### config.mk
export PLATFORM = asap7
export DESIGN_NAME = rca_wb_drain
export DESIGN_NICKNAME = d
export VERILOG_FILES = /design/src/rtl/rca_wb_drain.sv
export SDC_FILE = /design/constraint.sdc
export NUM_CORES = 1
export LEC_CHECK = 0
export ABC_AREA = 0
export BUFFER_PORTS_ARGS = -buffer_cell BUFx2_ASAP7_75t_R
export CORE_MARGIN = 1
export CORE_UTILIZATION = 37
export CORNER = TC
export DETAILED_ROUTE_END_ITERATION = 10
export HOLD_SLACK_MARGIN = 15.0
export SLEW_MARGIN = 20
export SYNTH_ARGS = -nofsm -noshare
export SYNTH_HDL_FRONTEND = slang
export SYNTH_SLANG_ARGS = --single-unit
### constraint.sdc
# times in ps, capacitances in fF
create_clock -name clk -period 900 [get_ports clk]
set_clock_uncertainty 20 [all_clocks]
set_input_delay 135 -clock clk [delete_from_list [all_inputs] [get_ports clk]]
set_output_delay 135 -clock clk [all_outputs]
set_load 5 [all_outputs]
### src/rtl/rca_wb_drain.sv
// rca_wb_drain
// Receiving end of the RCA writeback interface. Each wb_done pulse captures one
// multi-port RCA result (id, NUM_WRITE_PORTS data words and the matching
// destination register addresses) into a small FIFO. A three-state FSM then
// serialises the head entry into the single register-file write port, skipping
// ports whose destination is x0 at zero cost. Once the last write of an entry
// has been acked, it pulses retire for one cycle and pops the entry.
//
// Ports
//   clk, rst        clock, asynchronous active-high reset
//   wb_done         result valid (one-cycle pulse)
//   wb_id           instruction id of the result
//   wb_rd           result data, port i at [i*XLEN +: XLEN]
//   wb_dest_addrs   destination register per port, port i at [i*5 +: 5]; 0 = unused
//   wb_ready        FIFO not full (from registered count only)
//   rf_we/rf_waddr/rf_wdata/rf_wid  register-file write request, held until rf_ack
//   rf_ack          write accepted this cycle (ignored while rf_we=0)
//   retire_valid/retire_id          one-cycle retire pulse and its id
//   busy            FIFO non-empty or FSM not idle
//   overflow_err    sticky: wb_done arrived while the FIFO was full
module rca_wb_drain #(
  parameter int NUM_WRITE_PORTS = 5,
  parameter int XLEN            = 32,
  parameter int ID_W            = 3,
  parameter int FIFO_DEPTH      = 2
) (
  input  logic                          clk,
  input  logic                          rst,
  input  logic                          wb_done,
  input  logic [ID_W-1:0]               wb_id,
  input  logic [NUM_WRITE_PORTS*XLEN-1:0] wb_rd,
  input  logic [NUM_WRITE_PORTS*5-1:0]  wb_dest_addrs,
  output logic                          wb_ready,
  output logic                          rf_we,
  output logic [4:0]                    rf_waddr,
  output logic [XLEN-1:0]               rf_wdata,
  output logic [ID_W-1:0]               rf_wid,
  input  logic                          rf_ack,
  output logic                          retire_valid,
  output logic [ID_W-1:0]               retire_id,
  output logic                          busy,
  output logic                          overflow_err
);

  localparam int PW = (NUM_WRITE_PORTS > 1) ? $clog2(NUM_WRITE_PORTS) : 1;
  localparam int AW = (FIFO_DEPTH > 1) ? $clog2(FIFO_DEPTH) : 1;
  localparam int CW = $clog2(FIFO_DEPTH) + 1;

  typedef enum logic [1:0] {
    S_IDLE,
    S_DRAIN,
    S_RETIRE
  } state_e;

  typedef struct packed {
    logic          found;
    logic [PW-1:0] idx;
  } srch_t;

  // Lowest port index >= start whose destination is non-zero. Scanning from
  // the top down lets the lowest qualifying index overwrite the result last.
  function automatic srch_t find_port(input logic [NUM_WRITE_PORTS*5-1:0] dest,
                                      input int start);
    srch_t r;
    r = '0;
    for (int i = NUM_WRITE_PORTS - 1; i >= 0; i--) begin
      if (i >= start && dest[i*5 +: 5] != 5'd0) begin
        r.found = 1'b1;
        r.idx   = PW'(i);
      end
    end
    return r;
  endfunction

  // ---------------------------------------------------------------------------
  // FIFO
  // ---------------------------------------------------------------------------
  logic [ID_W-1:0]                 id_mem   [FIFO_DEPTH];
  logic [NUM_WRITE_PORTS*XLEN-1:0] rd_mem   [FIFO_DEPTH];
  logic [NUM_WRITE_PORTS*5-1:0]    dest_mem [FIFO_DEPTH];

  logic [AW-1:0] wr_ptr_q, wr_ptr_d;
  logic [AW-1:0] rd_ptr_q, rd_ptr_d;
  logic [CW-1:0] count_q, count_d;
  logic          overflow_q, overflow_d;

  logic push;
  logic pop;

  assign wb_ready = (count_q < CW'(FIFO_DEPTH));
  assign push     = wb_done && wb_ready;

  // NOTE: the storage array has no reset; count/pointers qualify every read,
  // so clearing the data would only add reset fan-out with no functional gain.
  always_ff @(posedge clk) begin
    if (push) begin
      id_mem[wr_ptr_q]   <= wb_id;
      rd_mem[wr_ptr_q]   <= wb_rd;
      dest_mem[wr_ptr_q] <= wb_dest_addrs;
    end
  end

  always_comb begin
    wr_ptr_d   = push ? wr_ptr_q + 1'b1 : wr_ptr_q;
    rd_ptr_d   = pop  ? rd_ptr_q + 1'b1 : rd_ptr_q;
    overflow_d = overflow_q || (wb_done && !wb_ready);
    count_d    = count_q;
    case ({push, pop})
      2'b10:   count_d = count_q + 1'b1;
      2'b01:   count_d = count_q - 1'b1;
      default: count_d = count_q;
    endcase
  end

  // Head entry and the entry behind it (used to chain RETIRE straight into
  // the next DRAIN without a visit to IDLE).
  logic [ID_W-1:0]                 head_id;
  logic [NUM_WRITE_PORTS*XLEN-1:0] head_rd;
  logic [NUM_WRITE_PORTS*5-1:0]    head_dest;
  logic [AW-1:0]                   rd_ptr_nx;
  logic [NUM_WRITE_PORTS*5-1:0]    next_dest;

  assign head_id   = id_mem[rd_ptr_q];
  assign head_rd   = rd_mem[rd_ptr_q];
  assign head_dest = dest_mem[rd_ptr_q];
  assign rd_ptr_nx = rd_ptr_q + 1'b1;
  assign next_dest = dest_mem[rd_ptr_nx];

  // ---------------------------------------------------------------------------
  // Drain FSM
  // ---------------------------------------------------------------------------
  state_e        state_q, state_d;
  logic [PW-1:0] port_q, port_d;

  srch_t srch_head_first;
  srch_t srch_head_after;
  srch_t srch_next_first;

  assign srch_head_first = find_port(head_dest, 0);
  assign srch_head_after = find_port(head_dest, int'(port_q) + 1);
  assign srch_next_first = find_port(next_dest, 0);

  // NOTE: every signal written here gets a default first, so no path through
  // the case statement can leave a value unassigned and infer a latch.
  always_comb begin
    state_d = state_q;
    port_d  = port_q;
    pop     = 1'b0;
    case (state_q)
      S_IDLE: begin
        if (count_q != '0) begin
          if (srch_head_first.found) begin
            state_d = S_DRAIN;
            port_d  = srch_head_first.idx;
          end else begin
            state_d = S_RETIRE;
          end
        end
      end
      S_DRAIN: begin
        if (rf_ack) begin
          if (srch_head_after.found) begin
            port_d = srch_head_after.idx;
          end else begin
            state_d = S_RETIRE;
          end
        end
      end
      S_RETIRE: begin
        pop = 1'b1;
        if (count_q > CW'(1)) begin
          if (srch_next_first.found) begin
            state_d = S_DRAIN;
            port_d  = srch_next_first.idx;
          end else begin
            state_d = S_RETIRE;
          end
        end else begin
          state_d = S_IDLE;
        end
      end
      default: state_d = S_IDLE;
    endcase
  end

  // NOTE: state registers use non-blocking assignments so every flop samples
  // the pre-edge values, independent of process evaluation order.
  always_ff @(posedge clk or posedge rst) begin
    if (rst) begin
      state_q    <= S_IDLE;
      port_q     <= '0;
      wr_ptr_q   <= '0;
      rd_ptr_q   <= '0;
      count_q    <= '0;
      overflow_q <= 1'b0;
    end else begin
      state_q    <= state_d;
      port_q     <= port_d;
      wr_ptr_q   <= wr_ptr_d;
      rd_ptr_q   <= rd_ptr_d;
      count_q    <= count_d;
      overflow_q <= overflow_d;
    end
  end

  // ---------------------------------------------------------------------------
  // Outputs: decoded from registered state, so an async reset clears them
  // immediately. The head entry cannot change while in DRAIN, which keeps the
  // write request stable until it is acked.
  // ---------------------------------------------------------------------------
  always_comb begin
    rf_we        = 1'b0;
    rf_waddr     = '0;
    rf_wdata     = '0;
    rf_wid       = '0;
    retire_valid = 1'b0;
    retire_id    = '0;
    if (state_q == S_DRAIN) begin
      rf_we    = 1'b1;
      rf_waddr = head_dest[port_q*5 +: 5];
      rf_wdata = head_rd[port_q*XLEN +: XLEN];
      rf_wid   = head_id;
    end
    if (state_q == S_RETIRE) begin
      retire_valid = 1'b1;
      retire_id    = head_id;
    end
  end

  assign busy         = (count_q != '0) || (state_q != S_IDLE);
  assign overflow_err = overflow_q;

endmodule

==> results of run 1 <==
## state kept, by name (all words and copies together), names as in the netlist, 2 cells and up
register and count:
rd_mem 320, count_q 2, dest_mem 50, id_mem 6
port_q 3, state_q 2
## critical path, delay by kind of cell (launching register included)
family / cells / cell delay, ps
DFF: 1 / 88
buffers and inverters: 3 / 131
AOI/OAI and AO/OA: 4 / 145
## through the flow
stage	power, mW	setup slack (ps)	instances	utilization (%)
3_3_place_gp	2.64	328	2448	39.6
5_1_grt	3.13	212	2493	41.3
6_report	3.03	225	2493	41.3
3_5_place_dp	2.65	307	2448	39.6
2_1_floorplan	2.43	455	2109	-
4_1_cts	3.03	203	2488	40.9
## area by class of cell
class,instances,area share (%)
Multi-Input combinational cell,1394,45.3
Sequential cell,386,39.0
Timing Repair Buffer,255,7.37
Clock buffer,37,3.06
Inverter,162,2.46
Tap cell,246,2.46
Clock inverter,3,0.210
Tie cell,10,0.150
## layer usage
metal  vias up  routed length, microns
M7           -                       0
M4         176                     551
M5           0                     393
M6           0                       0
M1        7267                       -
M2       10100                    2830
M3         936                    3090
## worst paths after layout
kind / start / endpoint / slack, ps / cells past startpoint
max: port_q[0] / rf_wdata[25] / 225 / 7
min in group clk: wb_rd[62] / rd_mem[0][62] / 40 / 2
max reg2reg: count_q[1] / rd_mem[0][23] / 474 / 6
min: rst / overflow_err / 40 / 2
min reg2reg: rd_mem[0][38] / rd_mem[0][38] / 51 / 2
max in group asynchronous: rst / count_q[0] / 791 / 2
## power breakdown
part,leakage [nW],switching [mW],internal (mW)
sequential,88.3,0.242,0.998
combinational,133,0.676,0.722
clock,14.1,0.183,0.206
## kinds of logic after synthesis
logic type | Yosys count | share of synthesized area (%)
AO/OA/AOI/OAI | 743 | 27.7
XOR/XNOR | 4 | 0.243
buffers and inverters | 319 | 7.18
flip-flops | 386 | 42.9
other | 1 | 0.0165
AND/OR/NAND/NOR | 647 | 21.9
## cells in the final DEF (no fill, tap or decap), drive strengths merged
| cell type | netlist | routed |
|---|---|---|
| AND2 | 26 | 26 |
| AND3 | 10 | 10 |
| AND4 | 15 | 15 |
| AND5 | 9 | 9 |
| AO21 | 452 | 452 |
| AO22 | 8 | 8 |
| AO221 | 2 | 2 |
| AO222 | 1 | 1 |
| AO31 | 1 | 1 |
| AO32 | 5 | 5 |
| AO33 | 1 | 1 |
| AOI21 | 7 | 7 |
| AOI211 | 1 | 1 |
| AOI22 | 5 | 5 |
| BUF | 157 | 292 |
| CKINVDC | 0 | 1 |
| DFFASRHQN | 10 | 10 |
| DFFHQN | 376 | 376 |
| INV | 162 | 164 |
| NAND2 | 158 | 158 |
| NAND3 | 1 | 1 |
| NOR2 | 384 | 384 |
| NOR3 | 2 | 2 |
| OA21 | 70 | 70 |
| OA211 | 152 | 152 |
| OA31 | 2 | 2 |
| OAI21 | 36 | 36 |
| OR2 | 32 | 32 |
| OR3 | 3 | 3 |
| OR4 | 5 | 5 |
| OR5 | 2 | 2 |
| TIEHI | 1 | 10 |
| XNOR2 | 4 | 4 |
==> results by group, run 1 <==
Layout
  • FF+latch area: 113 sq um
  • Number of fill cells: 3525
  • Multi-input gate area: 132 sq um
  • Fin nets: 2424
  • Final Cell Area: 291 sq um
  • Diodes inserted: 0
  • Area grow syn2layout: 10.1%
  • Fraction of layout cells with a size suffix above 1: 26.7%

Clocking
  • Post-CTS Resized: 0
  • H-tree levels: 1
  • Post-CTS setup buffer count: 0
  • TritonCTS clock tree: built
  • CTS Root Cell: BUFx8
  • Clk Latency, worst-skew pair: 95 ps
  • Clock slew at reported path FFs: 16 ps
  • Clk buf depth: 3
  • TritonCTS buffer count: 23
  • Number of hold buffers added after CTS: 0
  • Clock sinks: 386

Synthesis
  • Syn Area/Cell: 0.126 sq um
  • Synthesized area: 264 sq um
  • Area leader, netlist: DFFHQNx1
  • Share of the synthesized area in the top cell type: 41.5%
  • Post-synthesis sequential element count: 386
  • Post-synth ARST share: 2.59%
  • Yosys Warn Count: 1
  • Yosys cell types: 44
  • Top_reg_cell synth: DFFHQNx1
  • Most numerous cell in the Yosys netlist: AO21x1
  • Most area-consuming cells after synthesis: DFFHQNx1 41%, AO21x1 15%, NOR2x1 13%
  • Synth Instances: 2100
  • Seq/Total Area, Yosys: 42.9%
  • Top cells by count, synth: 450 x AO21x1, 384 x NOR2x1, 376 x DFFHQNx1

STA
  • Worst slew pin tran: 256 ps
  • Final Slew Violations: 0
  • Period minus WS final: 675 ps
  • Max frequency: 1480 MHz
  • RSZ-0062 raised after global routing: false
  • Hold WS: 40.0 ps
  • Period utilisation layout: 75.0%
  • Setup TNS after final layout: 0 ps
  • # setup viols final: 0
  • Final Hold Fails: 0
  • Slew margin rel.: 19.9%

Power and ir drop
  • Leakage: 235 nW
  • VDD IR max: 0.00570 V
  • Pwr Density: 10400 mW/mm^2

Place
  • # port buffers: 239
  • Placer Congestion: 0.579
  • Post-Place Cell Area: 279 sq um
  • DP HPWL: 4970 microns

Floorplanning
  • Core area: 706 sq um
  • Die area: 826 sq um
  • Rows: 98
  • Die width: 28.7 microns
  • Initial core utilization: 37.5%
  • Die H: 28.7 microns
  • IO Pins: 240

Global route
  • First-pass GRT wire length: 9920 microns
  • Global Route Usage Sum: 9.63%
  • GRT M4 Usage: 2.33%
  • Vias in the first global route: 16.4k
  • M3 GRT Util: 18.4%
  • GRT M2 Usage: 23.2%
  • GRT overflow: 0
  • Largest net degree at the start of global routing: 168
  • Busiest grt layer: M2

Detailed routing
  • Post-Route WL: 6870 microns
  • Iter 0 DRT Violations: 521
  • Via density: 7.41
  • Via Count: 18.5k
  • # DRC: 0
  • Pre-antenna DRT Iters: 4
  • Avg WL per Cell: 2.75 microns
  • Post-route ant nets: 0

Worst setup path
  • Crit path kind: register to primary output
  • Setup crit end kind: primary output
  • CP dominant cell by count: OA21x2
  • CP arrival: 520 ps
  • Slowest Stage Delay on Critical Path: 88 ps
  • CP max FO: 85
  • Worst path required time: 745 ps
  • Critical path startpoint category: register
  • Slowest cell on the critical path: DFFASRHQNx1
  • Crit-path cells: BUFx10 -> BUFx24 -> OA211x2 -> OA21x2 -> AO21x1 -> OA21x2 -> BUFx2

Worst hold path
  • Worst hold path class: input port to async pin

Flow run
  • Max Cap Viol: 0

Run status
  • Outcome: finished, final reports clean
Note: power is estimated with default switching activity, not from simulation.
==> inputs of run 2 (changes only) <==
- clock period: 900 -> 660 ps (I/O delays scaled with it)
==> run 2 against run 1 <==
Die area stayed put; global-route usage is 0.29 points lower; combinational power is 37% higher; register-to-register slack worse by 240 ps; design area is 4.2% higher; critical endpoint is now rf_wdata[23].
==> results by group, run 2 (synthesis gave the netlist of run 1 again) <==
Run status
  • Outcome: finished, final reports clean

Floorplanning
  • Initial core utilization: 37.5% (unchanged)
  • IO Pins: 240 (unchanged)
  • Die width: 28.7 microns (unchanged)
  • Die area: 826 sq um (unchanged)
  • Rows: 98 (unchanged)
  • Die H: 28.7 microns (unchanged)
  • Core area: 706 sq um (unchanged)

STA
  • Max frequency: 1670 MHz
  • # setup viols final: 0 (unchanged)
  • Final Hold Fails: 0 (unchanged)
  • RSZ-0062 raised after global routing: false
  • Setup TNS after final layout: 0 ps (unchanged)
  • Period utilisation layout: 90.7%
  • Slew margin rel.: 11.5% (-8.3 points)
  • Worst slew pin tran: 283 ps (+26.7 ps)
  • Period minus WS final: 599 ps
  • Final Slew Violations: 0 (unchanged)

Clocking
  • Clk buf depth: 3 (unchanged)
  • TritonCTS clock tree: built
  • Clk Latency, worst-skew pair: 95 ps (about the same)
  • H-tree levels: 1 (unchanged)
  • TritonCTS buffer count: 23 (unchanged)
  • CTS Root Cell: BUFx8
  • Clock sinks: 386 (unchanged)
  • Clock slew at reported path FFs: 18 ps (+2 ps)

Detailed routing
  • Via density: 7.14 (-3.6%)
  • M2 wire length: 2770 microns (-2.2%)
  • # DRC: 0 (unchanged)
  • Post-route ant nets: 0 (unchanged)
  • Via Count: 19.2k (+4.0%)
  • Pre-antenna DRT Iters: 4 (unchanged)
  • Post-Route WL: 6610 microns (-3.7%)
  • Iter 0 DRT Violations: 458 (-12%)
  • Wire length on M3: 3150 microns (+2.0%)
  • Avg WL per Cell: 2.46 microns (-11%)
  • M4 WL: 440 microns (-20%)

Layout
  • Area grow syn2layout: 14.7%
  • Number of fill cells: 3548 (+0.65%)
  • Diodes inserted: 0 (unchanged)
  • Fin nets: 2619 (+8.0%)
  • Fin cells: 2689 (+7.9%)
  • Max reg flops: 320 (unchanged)
  • Top reg by flops: rd_mem
  • Commonest cells after routing, fill and taps aside: 450 x AO21x1, 434 x BUFx2, 384 x NOR2x1
  • Fraction of layout cells with a size suffix above 1: 32.5% (+5.9 points)
  • Leading cell type in the layout, fill and taps excluded: AO21x1
  • Biggest regs: rd_mem: 320 flops, dest_mem: 50 flops, id_mem: 6 flops

Power and ir drop
  • Sw Ratio: 36.3% (-0.047 points)
  • Internal power: 2.63 mW (+36%)
  • Pwr Density: 13600 mW/mm^2 (+31%)
  • Leakage: 244 nW (+3.6%)
  • Comb power frac: 46.6% (+0.4 points)
  • P_sw: 1.50 mW (+36%)
  • Clock Power Share: 12.6% (-0.3 points)
  • VDD IR max: 0.00530 V (-7.0%)
  • Sequential fraction of design power: 40.8% (-0.2 points)

Worst setup path
  • Critical path startpoint category: register
  • Setup crit end kind: primary output
  • CP max FO: 52 (-39%)
  • CP arrival: 480 ps (-40 ps)
  • Crit path kind: register to primary output
  • Worst path required time: 541 ps (-204 ps)

Global route
  • Vias in the first global route: 17.7k (+8.0%)
  • GRT overflow: 0 (unchanged)
  • First-pass GRT wire length: 9880 microns (-0.41%)
  • Largest net degree at the start of global routing: 168 (unchanged)
  • Global Route Usage Sum: 9.34% (-0.29 points)

Place
  • Number of cells after detailed placement: 2458 (+0.41%)
  • DP HPWL: 4730 microns (-4.8%)
  • # port buffers: 239 (unchanged)
  • Placer Congestion: 0.576 (-0.41%)

Flow run
  • Max Cap Viol: 0 (unchanged)

Worst hold path
  • Worst hold path class: input port to register
## run 2: cell count changes in the layout (fill, tap and decap cells not counted)
cell,change
INVx6,+1
INVx5,-2
BUFx24,-5
BUFx10,-2
INVx8,+1
BUFx6f,+3
CKINVDCx9p33,-1
BUFx3,+8
BUFx4f,-1
BUFx2,+191
INVx3,+3
## run 2: worst paths after layout
check	from	depth (start not counted)	to	slack [ps]
min in group asynchronous	rst	3	wr_ptr_q	23
worst max-delay path	port_q[0]	7	rf_wdata[23]	61
worst min-delay path	wb_rd[144]	3	rd_mem[0][144]	21
worst max register to register	rd_ptr_q	7	state_q[1]	230
worst min register to register	rd_mem[0][33]	2	rd_mem[0][33]	51
max in group asynchronous	rst	3	rd_ptr_q	568
## run 2: final cells by class
class	count	area, sq um	share of cell area [%]
Sequential cell	386	113	37.4
Clock buffer	36	8.68	2.86
Multi-Input combinational cell	1394	132	43.5
Clock inverter	5	0.481	0.159
Inverter	162	7.17	2.36
Tap cell	246	7.17	2.36
Tie cell	10	0.437	0.144
Timing Repair Buffer	450	34.0	11.2
## run 2: power groups by stage
stage          Clock, mW  Sequential, mW  Combinational, mW
2_1_floorplan          0            1.66               1.66
3_3_place_gp           0            1.70               1.89
3_5_place_dp           0            1.71               1.90
4_1_cts            0.527            1.68               1.93
5_1_grt            0.547            1.70               2.02
6_report           0.521            1.68               1.92
## run 2: per-stage QoR
stage | utilization (%) | area, sq um | total power, mW | setup slack (ps) | hold slack [ps]
final | 43.0 | 303 | 4.13 | 61.2 | 20.7
after global routing | 43.0 | 303 | 4.27 | 41.1 | 15.2
after CTS | 43.0 | 303 | 4.14 | 66.0 | 15.9
after detailed placement | 39.7 | 280 | 3.61 | 171 | 50.4
after global placement | 39.7 | 280 | 3.60 | 168 | 50.2
after floorplan | - | 265 | 3.32 | 251 | 48.4
## run 2: what timing repair did
| item | in CTS | in global routing |
|---|---|---|
| gates resized for setup | 0 | 0 |
| hold buffers | 190 | 0 |
| hold endpoints to repair | 387 | 0 |
| setup buffers | 0 | 0 |
## run 2: routing by layer
layer	part of all wire, %	track usage [%]	vias to the layer above
M7	0	0	-
M6	0	0	0
M5	3.8	2.20	2
M4	6.7	1.62	186
M3	48	19.0	884
M2	42	22.7	10500
M1	-	-	7658
## run 2: critical path, cell delays in order (launching register included)
cell and delay, ps:
DFFASRHQNx1 106, BUFx3 82, NAND2x1 18, OA211x2 41
OA21x2 26, AO21x1 28, OA21x2 26, BUFx2 28
==> inputs of run 3 (changes only) <==
- PLACE_DENSITY: default -> 0.61
==> run 3 against run 2 <==
Register-to-register slack gained 7 ps; total power fell by 0.10%; global-route usage barely moved; core utilization is 0.11 points higher; sequential share of layout area fell by 0.093 points; sequential power about the same; clock power is essentially flat; clock-buffer cell count shrank 4; critical path type unchanged; largest power group unchanged.
==> results by group, run 3 (synthesis gave the netlist of run 1 again) <==
Floorplanning
  • Rows: 98 (unchanged)
  • Initial core utilization: 37.5% (unchanged)
  • Die area: 826 sq um (unchanged)
  • IO Pins: 240 (unchanged)
  • Die H: 28.7 microns (unchanged)
  • Core area: 706 sq um (unchanged)
  • Die width: 28.7 microns (unchanged)

Detailed routing
  • Wire length on M3: 3190 microns (+1.3%)
  • M2 wire length: 2710 microns (-2.1%)
  • Avg WL per Cell: 2.45 microns (-0.52%)
  • Iter 0 DRT Violations: 399 (-13%)
  • M4 WL: 471 microns (+7.0%)
  • Post-Route WL: 6600 microns (-0.15%)
  • Via density: 7.13 (-0.10%)
  • Via Count: 19.3k (+0.27%)
  • # DRC: 0 (unchanged)
  • Pre-antenna DRT Iters: 4 (unchanged)
  • Post-route ant nets: 0 (unchanged)

STA
  • Worst slew pin tran: 276 ps (-7.15 ps)
  • Max frequency: 1570 MHz (-5.7%)
  • Final Slew Violations: 0 (unchanged)
  • Period minus WS final: 635 ps (+36.2 ps)
  • Setup TNS after final layout: 0 ps (unchanged)
  • Final Hold Fails: 0 (unchanged)
  • RSZ-0062 raised after global routing: false
  • Slew margin rel.: 13.7% (+2.2 points)
  • # setup viols final: 0 (unchanged)
  • Period utilisation layout: 96.2% (+5.5 points)

Power and ir drop
  • Comb power frac: 46.7% (about the same)
  • Pwr Density: 13600 mW/mm^2 (-0.35%)
  • P_sw: 1.50 mW (+0.26%)
  • VDD IR max: 0.00567 V (+7.1%)
  • Sequential fraction of design power: 40.7% (about the same)
  • Sw Ratio: 36.5% (+0.13 points)
  • Tot Pwr: 4.12 mW (-0.10%)
  • Leakage: 245 nW (+0.61%)
  • Clock Power Share: 12.6% (about the same)
  • Internal power: 2.62 mW (-0.31%)

Worst setup path
  • CP max FO: 92 (+77%)
  • Crit-path cells: BUFx6f -> NAND2x1 -> OA211x2 -> OA21x2 -> AO21x1 -> OA21x2 -> BUFx2
  • Slowest Stage Delay on Critical Path: 100 ps (-7 ps)
  • CP dominant cell by count: OA21x2
  • Worst path required time: 541 ps (about the same)
  • Slowest cell on the critical path: DFFASRHQNx1
  • Crit path kind: register to primary output
  • CP arrival: 516 ps (+36 ps)
  • Setup crit end kind: primary output
  • R2R setup slack: 237 ps (+7 ps)
  • Worst r2r dst: rd_mem[0][86]
  • FF-to-FF path depth: 4 (-3)
  • Critical path startpoint category: register
  • Reg2reg start: count_q[1]

Clocking
  • H-tree levels: 1 (unchanged)
  • Post-CTS Resized: 0 (unchanged)
  • Clk buf depth: 3 (unchanged)
  • CTS Root Cell: BUFx8
  • TritonCTS buffer count: 23 (unchanged)
  • TritonCTS clock tree: built
  • Clock sinks: 386 (unchanged)
  • Post-CTS setup buffer count: 0 (unchanged)
  • Clock slew at reported path FFs: 17 ps (about the same)
  • Clk Latency, worst-skew pair: 95 ps (about the same)

Run status
  • Outcome: finished, final reports clean

Flow run
  • Max Cap Viol: 0 (unchanged)

Layout
  • Multi-input gate area: 132 sq um (unchanged)
  • Fraction of layout cells with a size suffix above 1: 32.8% (+0.28 points)
  • Number of fill cells: 3558 (+0.28%)
  • Fin nets: 2628 (+0.34%)
  • Top reg by flops: rd_mem
  • Max reg flops: 320 (unchanged)
  • Leading cell type in the layout, fill and taps excluded: AO21x1
  • Diodes inserted: 0 (unchanged)
  • Commonest cells after routing, fill and taps aside: 450 x AO21x1, 435 x BUFx2, 384 x NOR2x1
  • FF+latch area: 113 sq um (unchanged)
  • Biggest regs: rd_mem: 320 flops, dest_mem: 50 flops, id_mem: 6 flops
  • Area grow syn2layout: 15.0%

Global route
  • Largest net degree at the start of global routing: 140 (-17%)
  • Global Route Usage Sum: 9.33% (-0.013 points)
  • Vias in the first global route: 17.7k (-0.34%)
  • First-pass GRT wire length: 9830 microns (-0.51%)
  • GRT overflow: 0 (unchanged)

Place
  • Placer Congestion: 0.563 (-2.3%)
  • # port buffers: 239 (unchanged)
  • DP HPWL: 4770 microns (+0.94%)

Worst hold path
  • Worst hold path class: input port to async pin
-- run 3: changes by cell type in the layout (fill, tap and decap cells not counted) --
cell | previous run | this run
BUFx10 | 10 | 1
BUFx6f | 6 | 15
INVx5 | 0 | 3
BUFx4f | 3 | 5
INVx3 | 5 | 7
BUFx2 | 434 | 435
BUFx24 | 0 | 1
BUFx3 | 10 | 11
-- run 3: area by class of cell --
type / count / area share [%]
sequential: 386 / 37.3
tie: 10 / 0.144
clock inverter: 10 / 0.307
inverter: 162 / 2.36
clock buffer: 32 / 2.69
timing repair buffer: 459 / 11.5
tap: 246 / 2.36
multi-input combinational: 1394 / 43.4
-- run 3: routing by layer --
metal / vias up / share of wire, % / GRT usage [%]
M1: 7677 / - / -
M3: 918 / 48 / 19.4
M7: - / 0 / 0
M2: 10500 / 41 / 22.2
M5: 0 / 3.5 / 1.87
M4: 183 / 7.1 / 1.73
M6: 0 / 0 / 0
-- run 3: power groups by stage --
| stage | registers [mW] | clock network (mW) | logic [mW] |
|---|---|---|---|
| after floorplan | 1.66 | 0 | 1.66 |
| after global placement | 1.70 | 0 | 1.89 |
| after detailed placement | 1.70 | 0 | 1.90 |
| after CTS | 1.68 | 0.524 | 1.93 |
| after global routing | 1.70 | 0.544 | 2.02 |
| final | 1.68 | 0.519 | 1.92 |
-- run 3: what timing repair did --
item	CTS	global route
hold buffers	192	1
setup endpoints to repair	0	0
endpoints found under the hold margin	387	1
-- run 3: metrics by stage --
stage	utilization, %	hold slack [ps]	setup slack (ps)	instances	cell area, sq um
2_1_floorplan	-	48.4	251	2109	265
3_3_place_gp	39.8	49.5	172	2462	281
3_5_place_dp	39.8	50.0	170	2462	281
4_1_cts	43.0	15.2	64.7	2696	304
5_1_grt	43.1	15.0	30.6	2699	304
6_report	43.1	20.9	24.9	2699	304
-- run 3: how the worst max path moves through the flow --
stage / start / endpoint / slack [ps] / depth (start not counted)
after floorplan: rd_ptr_q / rf_waddr[4] / 251 / 8
after global placement: port_q[0] / rf_wdata[20] / 172 / 7
after detailed placement: port_q[0] / rf_wdata[20] / 170 / 7
after CTS: port_q[0] / rf_wdata[20] / 65 / 7
after global routing: port_q[0] / rf_wdata[14] / 31 / 7
final: port_q[0] / rf_wdata[18] / 25 / 7
-- run 3: worst max-delay path: cells and delay by family (launching register included) --
kind,cells,cell delay (ps)
DFF,1,100
and+or+nand+nor,1,50
buffers and inverters,2,74
AOI/OAI and AO/OA,4,114
